--- src/rtl/slack_dual_update_if.sv ---
// Memory-side bus of the ADMM slack/dual stage.
// It carries two read-only primal ports (u, x) and four read/write ports
// for slack (z, v) and dual (y, g) memories.
interface slack_dual_update_if #(
  parameter int unsigned DATA_WIDTH = 16,
  parameter int unsigned ADDR_WIDTH = 9
);
  logic        [ADDR_WIDTH-1:0] u_rdaddress;
  logic signed [DATA_WIDTH-1:0] u_data_out;

  logic        [ADDR_WIDTH-1:0] x_rdaddress;
  logic signed [DATA_WIDTH-1:0] x_data_out;

  logic        [ADDR_WIDTH-1:0] z_rdaddress;
  logic        [ADDR_WIDTH-1:0] z_wraddress;
  logic signed [DATA_WIDTH-1:0] z_data_out;
  logic signed [DATA_WIDTH-1:0] z_data_in;
  logic                         z_wren;

  logic        [ADDR_WIDTH-1:0] y_rdaddress;
  logic        [ADDR_WIDTH-1:0] y_wraddress;
  logic signed [DATA_WIDTH-1:0] y_data_out;
  logic signed [DATA_WIDTH-1:0] y_data_in;
  logic                         y_wren;

  logic        [ADDR_WIDTH-1:0] v_rdaddress;
  logic        [ADDR_WIDTH-1:0] v_wraddress;
  logic signed [DATA_WIDTH-1:0] v_data_out;
  logic signed [DATA_WIDTH-1:0] v_data_in;
  logic                         v_wren;

  logic        [ADDR_WIDTH-1:0] g_rdaddress;
  logic        [ADDR_WIDTH-1:0] g_wraddress;
  logic signed [DATA_WIDTH-1:0] g_data_out;
  logic signed [DATA_WIDTH-1:0] g_data_in;
  logic                         g_wren;

  // Stage side: drives addresses and write data, consumes read data.
  modport master (
    output u_rdaddress, input u_data_out,
    output x_rdaddress, input x_data_out,
    output z_rdaddress, z_wraddress, z_data_in, z_wren, input z_data_out,
    output y_rdaddress, y_wraddress, y_data_in, y_wren, input y_data_out,
    output v_rdaddress, v_wraddress, v_data_in, v_wren, input v_data_out,
    output g_rdaddress, g_wraddress, g_data_in, g_wren, input g_data_out
  );

  // Memory side.
  modport slave (
    input u_rdaddress, output u_data_out,
    input x_rdaddress, output x_data_out,
    input z_rdaddress, z_wraddress, z_data_in, z_wren, output z_data_out,
    input y_rdaddress, y_wraddress, y_data_in, y_wren, output y_data_out,
    input v_rdaddress, v_wraddress, v_data_in, v_wren, output v_data_out,
    input g_rdaddress, g_wraddress, g_data_in, g_wren, output g_data_out
  );
endinterface

--- src/rtl/slack_dual_update.sv ---
// ADMM slack/dual stage.
// Each element is clamped into its box bound to give the new slack, and the
// scaled dual is updated in place. Max-abs primal and dual residuals are
// tracked separately for the input phase and the state phase.
module slack_dual_update #(
  parameter int unsigned STATE_DIM  = 12,
  parameter int unsigned INPUT_DIM  = 4,
  parameter int unsigned HORIZON    = 30,
  parameter int unsigned DATA_WIDTH = 16,
  parameter int unsigned FRAC_BITS  = 8,
  parameter int unsigned ADDR_WIDTH = 9
) (
  input  logic                         clk,
  input  logic                         rst,
  input  logic                         start,
  input  logic [31:0]                  active_horizon,
  input  logic signed [DATA_WIDTH-1:0] rho,
  input  logic signed [DATA_WIDTH-1:0] u_min,
  input  logic signed [DATA_WIDTH-1:0] u_max,
  input  logic signed [DATA_WIDTH-1:0] x_min,
  input  logic signed [DATA_WIDTH-1:0] x_max,
  slack_dual_update_if.master          mem,
  output logic signed [DATA_WIDTH-1:0] pri_res_u,
  output logic signed [DATA_WIDTH-1:0] pri_res_x,
  output logic signed [DATA_WIDTH-1:0] dual_res_u,
  output logic signed [DATA_WIDTH-1:0] dual_res_x,
  output logic                         done
);

  localparam int unsigned SUM_W  = 18;
  localparam int unsigned PROD_W = 2 * DATA_WIDTH;
  localparam int unsigned CNT_W  = 16;

  localparam logic signed [DATA_WIDTH-1:0] D_MAX = {1'b0, {(DATA_WIDTH-1){1'b1}}};
  localparam logic signed [DATA_WIDTH-1:0] D_MIN = {1'b1, {(DATA_WIDTH-1){1'b0}}};

  typedef enum logic [3:0] {
    IDLE, U_ADDR, U_WAIT, U_CALC, U_WRITE,
    X_ADDR, X_WAIT, X_CALC, X_WRITE, FINISH, DONE_ST
  } state_t;

  state_t                        state;
  logic [CNT_W-1:0]              idx;
  logic [CNT_W-1:0]              eu_cnt;
  logic [CNT_W-1:0]              ex_cnt;
  logic signed [DATA_WIDTH-1:0]  max_pri_u;
  logic signed [DATA_WIDTH-1:0]  max_pri_x;
  logic signed [DATA_WIDTH-1:0]  max_dual_u;
  logic signed [DATA_WIDTH-1:0]  max_dual_x;

  // Clamp a wide signed value into the data word range.
  function automatic logic signed [DATA_WIDTH-1:0] sat(input logic signed [PROD_W-1:0] a);
    if (a > PROD_W'(D_MAX))      sat = D_MAX;
    else if (a < PROD_W'(D_MIN)) sat = D_MIN;
    else                         sat = DATA_WIDTH'(a);
  endfunction

  // Absolute value; the most negative word maps to the most positive one.
  function automatic logic signed [DATA_WIDTH-1:0] sabs(input logic signed [DATA_WIDTH-1:0] a);
    if (a == D_MIN)            sabs = D_MAX;
    else if (a[DATA_WIDTH-1])  sabs = -a;
    else                       sabs = a;
  endfunction

  function automatic logic signed [DATA_WIDTH-1:0] sadd(input logic signed [DATA_WIDTH-1:0] a,
                                                         input logic signed [DATA_WIDTH-1:0] b);
    logic signed [SUM_W-1:0] s;
    s = SUM_W'(a) + SUM_W'(b);
    sadd = sat(PROD_W'(s));
  endfunction

  function automatic logic signed [DATA_WIDTH-1:0] ssub(input logic signed [DATA_WIDTH-1:0] a,
                                                         input logic signed [DATA_WIDTH-1:0] b);
    logic signed [SUM_W-1:0] s;
    s = SUM_W'(a) - SUM_W'(b);
    ssub = sat(PROD_W'(s));
  endfunction

  // Element counts for the requested horizon, clamped to the maximum.
  logic [CNT_W-1:0] nh_c, eu_c, ex_c;
  always_comb begin
    nh_c = (active_horizon > 32'(HORIZON)) ? CNT_W'(HORIZON) : CNT_W'(active_horizon);
    eu_c = '0;
    if (nh_c > CNT_W'(1)) eu_c = CNT_W'(INPUT_DIM * 32'(nh_c - CNT_W'(1)));
    ex_c = CNT_W'(STATE_DIM * 32'(nh_c));
  end

  logic [ADDR_WIDTH-1:0] addr_c;
  assign addr_c = ADDR_WIDTH'(idx);

  // Per-element datapath, shared by both phases.
  logic signed [DATA_WIDTH-1:0] prim_c, dual_old_c, slack_old_c, lo_c, hi_c;
  logic signed [DATA_WIDTH-1:0] w_c, slack_new_c, dual_new_c, pri_c, dres_c;
  logic signed [SUM_W-1:0]      ynew_sum_c;
  logic signed [PROD_W-1:0]     prod_c;
  always_comb begin
    prim_c      = mem.u_data_out;
    dual_old_c  = mem.y_data_out;
    slack_old_c = mem.z_data_out;
    lo_c        = u_min;
    hi_c        = u_max;
    if (state == X_CALC) begin
      prim_c      = mem.x_data_out;
      dual_old_c  = mem.g_data_out;
      slack_old_c = mem.v_data_out;
      lo_c        = x_min;
      hi_c        = x_max;
    end
    w_c = sadd(prim_c, dual_old_c);
    if (w_c > hi_c)      slack_new_c = hi_c;
    else if (w_c < lo_c) slack_new_c = lo_c;
    else                 slack_new_c = w_c;
    ynew_sum_c = SUM_W'(dual_old_c) + SUM_W'(prim_c) - SUM_W'(slack_new_c);
    dual_new_c = sat(PROD_W'(ynew_sum_c));
    pri_c      = sabs(ssub(prim_c, slack_new_c));
    prod_c     = PROD_W'(rho) * PROD_W'(sabs(ssub(slack_new_c, slack_old_c)));
    dres_c     = sat(prod_c >>> FRAC_BITS);
  end

  // Sequencer: four cycles per element, input phase then state phase.
  always_ff @(posedge clk) begin
    if (rst) begin
      state           <= IDLE;
      idx             <= '0;
      eu_cnt          <= '0;
      ex_cnt          <= '0;
      max_pri_u       <= '0;
      max_pri_x       <= '0;
      max_dual_u      <= '0;
      max_dual_x      <= '0;
      pri_res_u       <= '0;
      pri_res_x       <= '0;
      dual_res_u      <= '0;
      dual_res_x      <= '0;
      done            <= 1'b0;
      mem.u_rdaddress <= '0;
      mem.x_rdaddress <= '0;
      mem.z_rdaddress <= '0;
      mem.y_rdaddress <= '0;
      mem.v_rdaddress <= '0;
      mem.g_rdaddress <= '0;
      mem.z_wraddress <= '0;
      mem.y_wraddress <= '0;
      mem.v_wraddress <= '0;
      mem.g_wraddress <= '0;
      mem.z_data_in   <= '0;
      mem.y_data_in   <= '0;
      mem.v_data_in   <= '0;
      mem.g_data_in   <= '0;
      mem.z_wren      <= 1'b0;
      mem.y_wren      <= 1'b0;
      mem.v_wren      <= 1'b0;
      mem.g_wren      <= 1'b0;
    end else begin
      mem.z_wren <= 1'b0;
      mem.y_wren <= 1'b0;
      mem.v_wren <= 1'b0;
      mem.g_wren <= 1'b0;
      case (state)
        IDLE: begin
          if (start) begin
            max_pri_u  <= '0;
            max_pri_x  <= '0;
            max_dual_u <= '0;
            max_dual_x <= '0;
            eu_cnt     <= eu_c;
            ex_cnt     <= ex_c;
            idx        <= '0;
            if (eu_c != '0)      state <= U_ADDR;
            else if (ex_c != '0) state <= X_ADDR;
            else                 state <= FINISH;
          end
        end
        U_ADDR: begin
          mem.u_rdaddress <= addr_c;
          mem.z_rdaddress <= addr_c;
          mem.y_rdaddress <= addr_c;
          state           <= U_WAIT;
        end
        U_WAIT: state <= U_CALC;
        U_CALC: begin
          mem.z_data_in   <= slack_new_c;
          mem.y_data_in   <= dual_new_c;
          mem.z_wraddress <= addr_c;
          mem.y_wraddress <= addr_c;
          mem.z_wren      <= 1'b1;
          mem.y_wren      <= 1'b1;
          if (pri_c > max_pri_u)   max_pri_u  <= pri_c;
          if (dres_c > max_dual_u) max_dual_u <= dres_c;
          state <= U_WRITE;
        end
        U_WRITE: begin
          if (idx == eu_cnt - CNT_W'(1)) begin
            idx   <= '0;
            state <= (ex_cnt != '0) ? X_ADDR : FINISH;
          end else begin
            idx   <= idx + CNT_W'(1);
            state <= U_ADDR;
          end
        end
        X_ADDR: begin
          mem.x_rdaddress <= addr_c;
          mem.v_rdaddress <= addr_c;
          mem.g_rdaddress <= addr_c;
          state           <= X_WAIT;
        end
        X_WAIT: state <= X_CALC;
        X_CALC: begin
          mem.v_data_in   <= slack_new_c;
          mem.g_data_in   <= dual_new_c;
          mem.v_wraddress <= addr_c;
          mem.g_wraddress <= addr_c;
          mem.v_wren      <= 1'b1;
          mem.g_wren      <= 1'b1;
          if (pri_c > max_pri_x)   max_pri_x  <= pri_c;
          if (dres_c > max_dual_x) max_dual_x <= dres_c;
          state <= X_WRITE;
        end
        X_WRITE: begin
          if (idx == ex_cnt - CNT_W'(1)) begin
            idx   <= '0;
            state <= FINISH;
          end else begin
            idx   <= idx + CNT_W'(1);
            state <= X_ADDR;
          end
        end
        FINISH: begin
          pri_res_u  <= max_pri_u;
          pri_res_x  <= max_pri_x;
          dual_res_u <= max_dual_u;
          dual_res_x <= max_dual_x;
          state      <= DONE_ST;
        end
        DONE_ST: begin
          if (!done) begin
            done <= 1'b1;
          end else if (!start) begin
            done  <= 1'b0;
            state <= IDLE;
          end
        end
        default: state <= IDLE;
      endcase
    end
  end

endmodule

--- src/flat_wrapper.sv ---
// flat-port wrapper written by rule: the top's interface ports become plain ports
module slack_dual_update_flat 
#(
  parameter int unsigned STATE_DIM  = 12,
  parameter int unsigned INPUT_DIM  = 4,
  parameter int unsigned HORIZON    = 30,
  parameter int unsigned DATA_WIDTH = 16,
  parameter int unsigned FRAC_BITS  = 8,
  parameter int unsigned ADDR_WIDTH = 9
)
  (clk, rst, start, active_horizon, rho, u_min, u_max, x_min, x_max, pri_res_u, pri_res_x, dual_res_u, dual_res_x, done, mem_u_rdaddress, mem_u_data_out, mem_x_rdaddress, mem_x_data_out, mem_z_rdaddress, mem_z_wraddress, mem_z_data_in, mem_z_wren, mem_z_data_out, mem_y_rdaddress, mem_y_wraddress, mem_y_data_in, mem_y_wren, mem_y_data_out, mem_v_rdaddress, mem_v_wraddress, mem_v_data_in, mem_v_wren, mem_v_data_out, mem_g_rdaddress, mem_g_wraddress, mem_g_data_in, mem_g_wren, mem_g_data_out);
  slack_dual_update_if #(.DATA_WIDTH(DATA_WIDTH), .ADDR_WIDTH(ADDR_WIDTH)) mem_i ();
  input  logic clk;
  input  logic rst;
  input  logic start;
  input  logic [31:0] active_horizon;
  input  logic signed [DATA_WIDTH-1:0] rho;
  input  logic signed [DATA_WIDTH-1:0] u_min;
  input  logic signed [DATA_WIDTH-1:0] u_max;
  input  logic signed [DATA_WIDTH-1:0] x_min;
  input  logic signed [DATA_WIDTH-1:0] x_max;
  output logic signed [DATA_WIDTH-1:0] pri_res_u;
  output logic signed [DATA_WIDTH-1:0] pri_res_x;
  output logic signed [DATA_WIDTH-1:0] dual_res_u;
  output logic signed [DATA_WIDTH-1:0] dual_res_x;
  output logic done;
  output wire logic [$bits(mem_i.u_rdaddress)-1:0] mem_u_rdaddress;
  input wire logic [$bits(mem_i.u_data_out)-1:0] mem_u_data_out;
  output wire logic [$bits(mem_i.x_rdaddress)-1:0] mem_x_rdaddress;
  input wire logic [$bits(mem_i.x_data_out)-1:0] mem_x_data_out;
  output wire logic [$bits(mem_i.z_rdaddress)-1:0] mem_z_rdaddress;
  output wire logic [$bits(mem_i.z_wraddress)-1:0] mem_z_wraddress;
  output wire logic [$bits(mem_i.z_data_in)-1:0] mem_z_data_in;
  output wire logic [$bits(mem_i.z_wren)-1:0] mem_z_wren;
  input wire logic [$bits(mem_i.z_data_out)-1:0] mem_z_data_out;
  output wire logic [$bits(mem_i.y_rdaddress)-1:0] mem_y_rdaddress;
  output wire logic [$bits(mem_i.y_wraddress)-1:0] mem_y_wraddress;
  output wire logic [$bits(mem_i.y_data_in)-1:0] mem_y_data_in;
  output wire logic [$bits(mem_i.y_wren)-1:0] mem_y_wren;
  input wire logic [$bits(mem_i.y_data_out)-1:0] mem_y_data_out;
  output wire logic [$bits(mem_i.v_rdaddress)-1:0] mem_v_rdaddress;
  output wire logic [$bits(mem_i.v_wraddress)-1:0] mem_v_wraddress;
  output wire logic [$bits(mem_i.v_data_in)-1:0] mem_v_data_in;
  output wire logic [$bits(mem_i.v_wren)-1:0] mem_v_wren;
  input wire logic [$bits(mem_i.v_data_out)-1:0] mem_v_data_out;
  output wire logic [$bits(mem_i.g_rdaddress)-1:0] mem_g_rdaddress;
  output wire logic [$bits(mem_i.g_wraddress)-1:0] mem_g_wraddress;
  output wire logic [$bits(mem_i.g_data_in)-1:0] mem_g_data_in;
  output wire logic [$bits(mem_i.g_wren)-1:0] mem_g_wren;
  input wire logic [$bits(mem_i.g_data_out)-1:0] mem_g_data_out;
  assign mem_u_rdaddress = mem_i.u_rdaddress;
  assign mem_i.u_data_out = mem_u_data_out;
  assign mem_x_rdaddress = mem_i.x_rdaddress;
  assign mem_i.x_data_out = mem_x_data_out;
  assign mem_z_rdaddress = mem_i.z_rdaddress;
  assign mem_z_wraddress = mem_i.z_wraddress;
  assign mem_z_data_in = mem_i.z_data_in;
  assign mem_z_wren = mem_i.z_wren;
  assign mem_i.z_data_out = mem_z_data_out;
  assign mem_y_rdaddress = mem_i.y_rdaddress;
  assign mem_y_wraddress = mem_i.y_wraddress;
  assign mem_y_data_in = mem_i.y_data_in;
  assign mem_y_wren = mem_i.y_wren;
  assign mem_i.y_data_out = mem_y_data_out;
  assign mem_v_rdaddress = mem_i.v_rdaddress;
  assign mem_v_wraddress = mem_i.v_wraddress;
  assign mem_v_data_in = mem_i.v_data_in;
  assign mem_v_wren = mem_i.v_wren;
  assign mem_i.v_data_out = mem_v_data_out;
  assign mem_g_rdaddress = mem_i.g_rdaddress;
  assign mem_g_wraddress = mem_i.g_wraddress;
  assign mem_g_data_in = mem_i.g_data_in;
  assign mem_g_wren = mem_i.g_wren;
  assign mem_i.g_data_out = mem_g_data_out;
  slack_dual_update #(.STATE_DIM(STATE_DIM), .INPUT_DIM(INPUT_DIM), .HORIZON(HORIZON), .DATA_WIDTH(DATA_WIDTH), .FRAC_BITS(FRAC_BITS), .ADDR_WIDTH(ADDR_WIDTH)) u_core (.clk(clk), .rst(rst), .start(start), .active_horizon(active_horizon), .rho(rho), .u_min(u_min), .u_max(u_max), .x_min(x_min), .x_max(x_max), .mem(mem_i), .pri_res_u(pri_res_u), .pri_res_x(pri_res_x), .dual_res_u(dual_res_u), .dual_res_x(dual_res_x), .done(done));
endmodule
--- config.mk ---
export PLATFORM = ihp-sg13g2
export DESIGN_NAME = slack_dual_update_flat
export DESIGN_NICKNAME = d
export VERILOG_FILES = /design/src/rtl/slack_dual_update_if.sv /design/src/rtl/slack_dual_update.sv /design/src/flat_wrapper.sv
export SDC_FILE = /design/constraint.sdc
export NUM_CORES = 2
export LEC_CHECK = 0
export BUFFER_PORTS_ARGS = -buffer_cell sg13g2_buf_2
export CORE_ASPECT_RATIO = 0.5
export CORE_MARGIN = 20
export CORE_UTILIZATION = 50
export DETAILED_ROUTE_END_ITERATION = 10
export HOLD_SLACK_MARGIN = 0.02
export PLACE_DENSITY = 0.72
export SLEW_MARGIN = 0
export SYNTH_ARGS = -nofsm -noshare
export SYNTH_HDL_FRONTEND = slang
export SYNTH_SLANG_ARGS = --single-unit
--- constraint.sdc ---
create_clock -name clk -period 13.4 [get_ports clk]
set_clock_uncertainty 0.1 [all_clocks]
set_input_delay 2.68 -clock clk [delete_from_list [all_inputs] [get_ports clk]]
set_output_delay 2.68 -clock clk [all_outputs]
set_load 0.005 [all_outputs]
--- ihp-sg13g2_excerpts/config.mk ---
# Excerpt of ihp-sg13g2/config.mk
# The design's config.mk overrides what is set with ?=.
export DONT_USE_CELLS += \
sg13g2_lgcp_1 \
sg13g2_sighold \
sg13g2_slgcp_1 \
sg13g2_dfrbp_2
export IO_PLACER_V ?= Metal2
export IO_PLACER_H ?= Metal3
export CORE_MARGIN ?= 17.5
export PLACE_DENSITY ?= 0.65
export MIN_ROUTING_LAYER    ?= Metal2
export MAX_ROUTING_LAYER    ?= Metal5
--- ihp-sg13g2_excerpts/tech.lef ---
# Excerpt of ihp-sg13g2/lef/sg13g2_tech.lef
LAYER Metal2
  TYPE ROUTING ;
  DIRECTION VERTICAL ;
  PITCH 0.48 ;
  WIDTH 0.20 ;
END Metal2
LAYER Metal3
  TYPE ROUTING ;
  DIRECTION HORIZONTAL ;
  PITCH 0.42 ;
  WIDTH 0.20 ;
END Metal3
LAYER Metal4
  TYPE ROUTING ;
  DIRECTION VERTICAL ;
  PITCH 0.48 ;
  WIDTH 0.20 ;
END Metal4
LAYER Metal5
  TYPE ROUTING ;
  DIRECTION HORIZONTAL ;
  PITCH 0.42 ;
  WIDTH 0.20 ;
END Metal5
# Excerpt of ihp-sg13g2/lef/sg13g2_stdcell.lef
SITE CoreSite
  CLASS CORE ;
  SIZE 0.48 BY 3.78 ;
END CoreSite
--- ihp-sg13g2_excerpts/setRC.tcl ---
# Excerpt of ihp-sg13g2/setRC.tcl
# Resistance in kohm and capacitance in pF, per um of wire. Final timing uses extracted values instead.
set_layer_rc -layer Metal2 -resistance 2.53519E-03 -capacitance 1.69121E-04
set_layer_rc -layer Metal3 -resistance 1.54329E-03 -capacitance 1.82832E-04
set_layer_rc -layer Metal4 -resistance 6.31424E-04 -capacitance 1.66454E-04
set_layer_rc -layer Metal5 -resistance 6.84051E-04 -capacitance 8.57431E-05
set_wire_rc -signal -resistance 2.07259E-03 -capacitance 1.73072E-04
set_wire_rc -clock -resistance 2.48603E-03 -capacitance 1.44812E-04
--- ihp-sg13g2_excerpts/cells.lib ---
/* An excerpt, not the whole library; the values are those that the flow read. It holds, for a
   selection of cell families, the type with the most instances after synthesis. Some cells of the
   worst setup path after synthesis are included. Delay tables are given for some arcs of that path.
   Everything else is left out. */
/* ihp-sg13g2/lib/sg13g2_stdcell_typ_1p20V_25C.lib */
library (sg13g2_stdcell_typ_1p20V_25C) {
  delay_model : table_lookup;
  capacitive_load_unit (1,pf);
  leakage_power_unit : "1pW";
  time_unit : "1ns";
  voltage_unit : "1V";
  input_threshold_pct_fall : 50;
  input_threshold_pct_rise : 50;
  nom_temperature : 25;
  nom_voltage : 1.2;
  output_threshold_pct_fall : 50;
  output_threshold_pct_rise : 50;
  slew_lower_threshold_pct_fall : 20;
  slew_lower_threshold_pct_rise : 20;
  slew_upper_threshold_pct_fall : 80;
  slew_upper_threshold_pct_rise : 80;
  operating_conditions (sg13g2_stdcell_typ_1p20V_25C) {
    process : 1;
    temperature : 25;
    voltage : 1.2;
  }
  lu_table_template (TIMING_DELAY_7x7ds1) {
    variable_1 : input_net_transition;
    variable_2 : total_output_net_capacitance;
  }
  cell (sg13g2_a21oi_1) {
    area : 9.072;
    cell_leakage_power : 114.477;
    pin (Y) {
      direction : "output";
      function : "!((A1*A2)+B1)";
    }
    pin (A1) {
      direction : "input";
      capacitance : 0.00301392;
    }
    pin (A2) {
      direction : "input";
      capacitance : 0.00304949;
    }
    pin (B1) {
      direction : "input";
      capacitance : 0.00287829;
    }
  }
  cell (sg13g2_buf_1) {
    area : 7.2576;
    cell_leakage_power : 110.317;
    pin (X) {
      direction : "output";
      function : "A";
    }
    pin (A) {
      direction : "input";
      capacitance : 0.00226339;
    }
  }
  cell (sg13g2_nand2_1) {
    area : 7.2576;
    cell_leakage_power : 81.2456;
    pin (Y) {
      direction : "output";
      function : "!(A*B)";
    }
    pin (A) {
      direction : "input";
      capacitance : 0.00288593;
    }
    pin (B) {
      direction : "input";
      capacitance : 0.00297812;
    }
  }
  cell (sg13g2_nand3_1) {
    area : 9.072;
    pin (Y) {
      direction : "output";
      function : "!(A*B*C)";
      timing () {
        related_pin : "B";
        timing_sense : negative_unate;
        timing_type : combinational;
        cell_rise (TIMING_DELAY_7x7ds1) {
          index_1 ("0.0186, 0.0966, 0.174, 0.3294, 0.6408, 1.263, 2.5074");
          index_2 ("0.001, 0.0234, 0.039, 0.0648, 0.108, 0.18, 0.3");
          values ( \
            "0.0295372, 0.0930953, 0.136422, 0.208544, 0.327595, 0.527243, 0.85908", \
            "0.057047, 0.136423, 0.18092, 0.252667, 0.372284, 0.571684, 0.903882", \
            "0.0721303, 0.171405, 0.220565, 0.294749, 0.414805, 0.614123, 0.946171", \
            "0.0919035, 0.226326, 0.287454, 0.373062, 0.500542, 0.702267, 1.03455", \
            "0.116275, 0.306293, 0.388494, 0.499949, 0.652717, 0.873069, 1.21365", \
            "0.142293, 0.409546, 0.527117, 0.676919, 0.880621, 1.15463, 1.53984", \
            "0.164137, 0.535143, 0.703779, 0.922972, 1.20536, 1.57533, 2.06682" \
          );
        }
      }
    }
    pin (A) {
      direction : "input";
      capacitance : 0.00287977;
    }
    pin (B) {
      direction : "input";
      capacitance : 0.00300949;
    }
    pin (C) {
      direction : "input";
      capacitance : 0.00297917;
    }
  }
  cell (sg13g2_nor2_1) {
    area : 7.2576;
    cell_leakage_power : 82.9235;
    pin (Y) {
      direction : "output";
      function : "!(A+B)";
    }
    pin (A) {
      direction : "input";
      capacitance : 0.00304068;
    }
    pin (B) {
      direction : "input";
      capacitance : 0.00291906;
    }
  }
  cell (sg13g2_nor3_2) {
    area : 16.3296;
    pin (Y) {
      direction : "output";
      function : "!(A+B+C)";
      timing () {
        related_pin : "A";
        timing_sense : negative_unate;
        timing_type : combinational;
        cell_rise (TIMING_DELAY_7x7ds1) {
          index_1 ("0.0186, 0.0966, 0.174, 0.3294, 0.6408, 1.263, 2.5074");
          index_2 ("0.001, 0.0468, 0.078, 0.1296, 0.216, 0.36, 0.6");
          values ( \
            "0.0698204, 0.274513, 0.411829, 0.638429, 1.01783, 1.65016, 2.70379", \
            "0.0948904, 0.301871, 0.439684, 0.66699, 1.04692, 1.67923, 2.73304", \
            "0.109775, 0.323608, 0.461461, 0.688967, 1.06903, 1.70201, 2.75691", \
            "0.128533, 0.362803, 0.502901, 0.731004, 1.11134, 1.74478, 2.79978", \
            "0.149125, 0.428172, 0.57874, 0.814054, 1.19694, 1.83053, 2.88534", \
            "0.168562, 0.527175, 0.698296, 0.957682, 1.35908, 2.00138, 3.05584", \
            "0.199321, 0.666973, 0.881741, 1.18385, 1.63132, 2.31513, 3.39595" \
          );
        }
      }
    }
    pin (A) {
      direction : "input";
      capacitance : 0.00575969;
    }
    pin (B) {
      direction : "input";
      capacitance : 0.0057518;
    }
    pin (C) {
      direction : "input";
      capacitance : 0.00557185;
    }
  }
  cell (sg13g2_o21ai_1) {
    area : 9.072;
    cell_leakage_power : 126.64;
    pin (Y) {
      direction : "output";
      function : "!((A1+A2)*B1)";
    }
    pin (A1) {
      direction : "input";
      capacitance : 0.00337155;
    }
    pin (A2) {
      direction : "input";
      capacitance : 0.0033406;
    }
    pin (B1) {
      direction : "input";
      capacitance : 0.00320963;
    }
  }
}
## The excerpt's cells in the synthesized netlist

Instances and area:

| cell type | count | area (µm²) |
|---|---|---|
| nand2_1 | 849 | 6,161.7 |
| buf_1 | 615 | 4,463.4 |
| nor2_1 | 583 | 4,231.2 |
| a21oi_1 | 578 | 5,243.6 |
| o21ai_1 | 526 | 4,771.9 |
| nand3_1 | 217 | 1,968.6 |
| nor3_2 | 9 | 147.0 |
| other types (41) | 3,002 | 46,387.2 |
| total | 6,379 | 73,374.6 |

## Cell delays on the worst setup path before layout

No wires, ideal clock.

- Path type: input port to flip-flop
- Arrival at the input port: 2.6800 ns

Arc by arc:

| cell type | timing arc | edges | slew at the input (ns) | fanout | load capacitance (pF) | arc delay (ns) | output arrival (ns) |
|---|---|---|---|---|---|---|---|
| buf_1 | A->X | fall->fall | 0.0000 | 4 | 0.0137 | 0.0760 | 2.7560 |
| xnor2_1 | A->Y | fall->fall | 0.0512 | 3 | 0.0085 | 0.1184 | 2.8744 |
| or4_1 | A->X | fall->fall | 0.0724 | 1 | 0.0027 | 0.2112 | 3.0856 |
| mux2_1 | A0->X | fall->fall | 0.0413 | 2 | 0.0088 | 0.1325 | 3.2181 |
| nor3_2 | A->Y | fall->rise | 0.0527 | 5 | 0.0143 | 0.1406 | 3.3587 |
| nor3_1 | A->Y | rise->fall | 0.1311 | 2 | 0.0084 | 0.0919 | 3.4506 |
| or4_1 | A->X | fall->fall | 0.0618 | 1 | 0.0036 | 0.2107 | 3.6613 |
| buf_4 | A->X | fall->fall | 0.0438 | 6 | 0.0204 | 0.0881 | 3.7494 |
| a21o_1 | A2->X | fall->fall | 0.0313 | 1 | 0.0036 | 0.1130 | 3.8624 |
| buf_4 | A->X | fall->fall | 0.0293 | 6 | 0.0174 | 0.0790 | 3.9413 |
| nand3_1 | B->Y | fall->rise | 0.0287 | 3 | 0.0095 | 0.0580 | 3.9994 |
| nand4_1 | A->Y | rise->fall | 0.0698 | 1 | 0.0058 | 0.1139 | 4.1133 |
| (+53 left out) | -- | -- | -- | -- | -- | -- | -- |
| nor2_2 | B->Y | rise->fall | 0.0262 | 1 | 0.0084 | 0.0315 | 10.2693 |
| buf_8 | A->X | fall->fall | 0.0366 | 8 | 0.0260 | 0.0805 | 10.3498 |
| a21o_1 | B1->X | fall->fall | 0.0259 | 1 | 0.0026 | 0.0977 | 10.4475 |
| buf_2 | A->X | fall->fall | 0.0264 | 3 | 0.0115 | 0.0788 | 10.5262 |
| a22oi_1 | A2->Y | fall->rise | 0.0311 | 2 | 0.0062 | 0.0967 | 10.6230 |
| nand4_1 | A->Y | rise->fall | 0.0947 | 1 | 0.0050 | 0.1158 | 10.7388 |
| mux2_2 | S->X | fall->fall | 0.1020 | 2 | 0.0082 | 0.1749 | 10.9137 |
| nor3_2 | C->Y | fall->rise | 0.0450 | 1 | 0.0087 | 0.0894 | 11.0031 |
| buf_8 | A->X | rise->rise | 0.0938 | 6 | 0.0378 | 0.1070 | 11.1100 |
| buf_8 | A->X | rise->rise | 0.0353 | 10 | 0.0282 | 0.0746 | 11.1847 |
| mux2_1 | S->X | rise->fall | 0.0282 | 1 | 0.0031 | 0.1490 | 11.3337 |
| o21ai_1 | B1->Y | fall->rise | 0.0361 | 1 | 0.0014 | 0.0330 | 11.3667 |

- Arrival time: 11.3667 ns
- Required time: 13.1704 ns
- Setup slack: 1.8038 ns

==> impl_summary.txt <==
----------------------------------------------------
[Setup path]
  Kind of end point of the critical path ... register
  Data arrival time at the worst-slack endpoint ... 13,030 ps
  Crit path required time ... 13,430 ps
  Highest fanout seen on the critical path ... 8
  Kind of launch point of the worst setup path ... primary input
  Largest stage delay, worst path ... 250 ps
  R2R setup slack ... 1970 ps
  Slowest cell on the critical path ... sg13g2_or4_1
  Most frequent cell on the critical path ... sg13g2_o21ai_1
  Category of the most critical setup path ... in -> reg

[Yosys]
  Post-Syn Instances ... 6,379
  Portion of synthesized cell area occupied by the leading cell type ... 0.1729
  Post-synth top area cell ... sg13g2_dfrbpq_1
  Post-synthesis sequential area ratio ... 0.1729
  Count of state elements after synthesis ... 259
  Post-synthesis cell type count ... 48
  Synthesized area divided by synthesized cell count ... 11.50 sq um
  Synth warn ... 1
  Biggest area contributors in the synthesized netlist ... sg13g2_dfrbpq_1, sg13g2_nand2_1, sg13g2_xnor2_1, sg13g2_a21oi_1, sg13g2_o21ai_1
  Main synth FF type ... sg13g2_dfrbpq_1
  Post-Syn Area ... 0.07338 sq mm

[Detailed routing]
  Post-detailed-routing wire length ... 214,300 microns
  Residual DRC ... 0
  Number of nets with antenna violations after routing ... 0
  Detailed-routed wire length on Metal4 ... 26,850 microns
  Metal3 wire length ... 84,970 microns
  Wire length the detailed router placed on Metal2 ... 100,900 microns
  Avg WL per Cell ... 29.14 microns
  Vias ... 49.71k
  Count of routing violations after the opening detailed-route iteration ... 4,668
  Ratio of routed vias to standard cells ... 6.759
  Highest routed layer ... Metal5
  Detailed-routing iteration count for the pre-antenna-repair pass ... 5

[Floorplan]
  # IOs ... 434
  Die Footprint ... 0.1809 sq mm
  Number of rows in the core area ... 70
  Total core area ... 0.1433 sq mm
  Chip Width ... 581.8 microns
  Tapcells ... 0
  Die H ... 310.9 microns
  Starting density of the core ... 0.5122

[Global routing]
  Number of global-route vias before repair ... 44.71k
  Number of antenna violations at the first check in global routing ... 0
  Wire length of the first global-routing pass ... 316,500 microns
  Congestion Overflow GR ... 0
  Largest net degree at the start of global routing ... 9
  GR Util All Layers ... 0.1439

[Cells and area]
  Fraction of layout instances using a drive strength above 1 ... 0.1028
  Layout-stage area growth over the synthesis result ... 11.55%
  Finished Layout Cells ... 7,355
  Antenna fix cells ... 0
  Final Net Count ... 7,560

[Placement]
  Final HPWL DP ... 180,900 microns
  Final estimated routing congestion in global placement ... 0.6265
  Post-place setup slack ... -48.35 ps
  Cell count after placement ... 7,180
  Number of port buffers ... 431

[Clock tree]
  Clock latency on the worst-skew pair ... 280 ps
  # H-tree levels ... 3
  CTS tree ... done
  Library cell used as clock root buffer ... sg13g2_buf_16
  CTS clk-pin slew, worst paths ... 20 ps
  Number of CTS-inserted buffers ... 42
  Hold_buf cts ... 0
  Maximum number of buffers from clock root to sink ... 3
  # clock sinks ... 259

[Timing]
  Final min period ... 13,000 ps
  Final count of pins violating max slew ... 0
  Pins over their fanout limit ... 0
  Setup WS post-layout ... 400.9 ps
  Highest Clock Rate ... 76.93 MHz
  Total setup violations reported at the end of the flow ... 0
  Worst-case headroom to the max-slew limit ... 0.6865
  Final worst-path cycle share ... 0.9701
  Count of endpoints failing hold in the final timing report ... 0
  Tightest Pin Transition ... 786.0 ps

[Flow run]
  Max-cap violations ... 0

[Worst hold path]
  Tightest Hold Check Type ... reg -> reg

[Outcome]
  Status ... complete, no violations

----------------------------------------------------
## routing by layer
layer	vias up	track usage
Metal1	23420	-
Metal2	22530	0.3590
Metal3	3596	0.2087
Metal4	157	0.02235
Metal5	-	0.001581
## layout make-up
type / count / area, sq um
fill: 8469 / 61410
inverter: 156 / 856.4
tie: 261 / 1894
timing repair buffer: 1608 / 13210
multi-input combinational: 5021 / 50940
clock buffer: 50 / 2268
sequential: 259 / 12690
## Yosys cell counts (2+ instances only)
library cell / n
sg13g2_buf_4: 87
sg13g2_nand2b_1: 109
sg13g2_nand3b_1: 46
sg13g2_a21o_2: 3
sg13g2_nand2_1: 849
sg13g2_dfrbpq_1: 259
sg13g2_buf_16: 8
sg13g2_nor2_2: 19
sg13g2_and4_1: 38
sg13g2_o21ai_1: 526
sg13g2_a21oi_2: 22
sg13g2_a21oi_1: 578
sg13g2_xor2_1: 183
sg13g2_or3_1: 46
sg13g2_nor2b_2: 2
sg13g2_nor3_1: 167
sg13g2_and2_1: 163
sg13g2_nor2_1: 583
sg13g2_mux2_1: 113
sg13g2_buf_2: 175
sg13g2_nand2_2: 9
sg13g2_buf_8: 56
sg13g2_nor4_2: 16
sg13g2_inv_1: 154
sg13g2_or4_1: 24
sg13g2_xnor2_1: 412
sg13g2_nand3_1: 217
sg13g2_a21o_1: 200
sg13g2_a22oi_1: 137
sg13g2_nor3_2: 9
sg13g2_buf_1: 615
sg13g2_nand4_1: 111
sg13g2_a221oi_1: 177
sg13g2_or2_1: 83
sg13g2_and3_1: 46
sg13g2_nor4_1: 59
sg13g2_nor2b_1: 62
sg13g2_and3_2: 6
## registers in the layout (all words and copies together) (netlist names)
signal,flops
u_core.mem.v_wren,1
u_core.mem.g_wraddress,9
u_core.dual_res_x,16
u_core.mem.g_data_in,16
u_core.eu_cnt,5
u_core.mem.z_wraddress,9
u_core.dual_res_u,16
u_core.max_pri_u,15
u_core.done,1
u_core.ex_cnt,7
u_core.mem.z_wren,1
u_core.max_dual_x,16
u_core.mem.g_rdaddress,9
u_core.mem.y_data_in,16
u_core.max_dual_u,16
u_core.pri_res_x,15
u_core.pri_res_u,15
u_core.idx,16
u_core.mem.z_data_in,16
u_core.mem.v_data_in,16
u_core.mem.u_rdaddress,9
u_core.state,4
u_core.max_pri_x,15
## worst max-delay path, delay by kind of cell
kind,cells,cell delay [ps]
mux,1,170
xor+xnor,4,530
compound gates,27,3620
simple gates,23,3260
buf+inv,21,2750
## layout by cell type (no fill, tap or decap), types with 38 or more instances in the layout
| master | n |
|---|---|
| sg13g2_buf_1 | 1021 |
| sg13g2_nand2_1 | 843 |
| sg13g2_nor2_1 | 580 |
| sg13g2_a21oi_1 | 573 |
| sg13g2_buf_2 | 545 |
| sg13g2_o21ai_1 | 526 |
| sg13g2_xnor2_1 | 412 |
| sg13g2_dfrbpq_1 | 259 |
| sg13g2_tiehi | 259 |
| sg13g2_nand3_1 | 217 |
| sg13g2_a21o_1 | 196 |
| sg13g2_xor2_1 | 183 |
| sg13g2_a221oi_1 | 177 |
| sg13g2_nor3_1 | 165 |
| sg13g2_and2_1 | 163 |
| sg13g2_inv_1 | 154 |
| sg13g2_a22oi_1 | 137 |
| sg13g2_mux2_1 | 113 |
| sg13g2_nand4_1 | 111 |
| sg13g2_nand2b_1 | 109 |
| sg13g2_or2_1 | 83 |
| sg13g2_nor2b_1 | 61 |
| sg13g2_nor4_1 | 56 |
| sg13g2_buf_16 | 50 |
| sg13g2_and3_1 | 46 |
| sg13g2_or3_1 | 46 |
| sg13g2_nand3b_1 | 46 |
| sg13g2_and4_1 | 38 |
## what timing repair did
| item | in CTS | in global routing |
|---|---|---|
| setup buffers | 0 | 126 |
| endpoints found under the setup margin | 0 | 32 |
| gates resized for setup | 0 | 44 |
## cell families after synthesis
group,synth area share
flops,0.1729
buf+inv,0.1343
xor+xnor,0.1177
simple gates,0.3153
compound gates,0.2313
mux,0.02821
other cells,0.0001978
## stage by stage
step	setup TNS (ps)	area, sq um	hold WS [ps]	utilization
final	0	81860	195.0	0.5714
after global routing	-1925	81860	210.1	0.5714
after CTS	0	80630	198.2	0.5628
after detailed placement	-340.5	78360	191.1	0.5470
after global placement	0	78360	187.4	0.5470
after floorplan	0	75260	173.1	-
## final timing paths
kind                                                  startpoint                                 end  cells after the start
worst min register to register  u_core.pri_res_x[4]$_SDFFE_PP0P_    u_core.pri_res_x[4]$_SDFFE_PP0P_                      2
worst max-delay path                           mem_x_data_out[8]  u_core.max_dual_u[11]$_SDFFE_PP0P_                     76
worst min-delay path            u_core.pri_res_x[4]$_SDFFE_PP0P_    u_core.pri_res_x[4]$_SDFFE_PP0P_                      2
worst max register to register      u_core.state[3]$_SDFFE_PP0P_  u_core.max_dual_u[11]$_SDFFE_PP0P_                     76
Power is not shown: default switching activity piles up to over one toggle a cycle in this logic, so the estimate is an artifact.
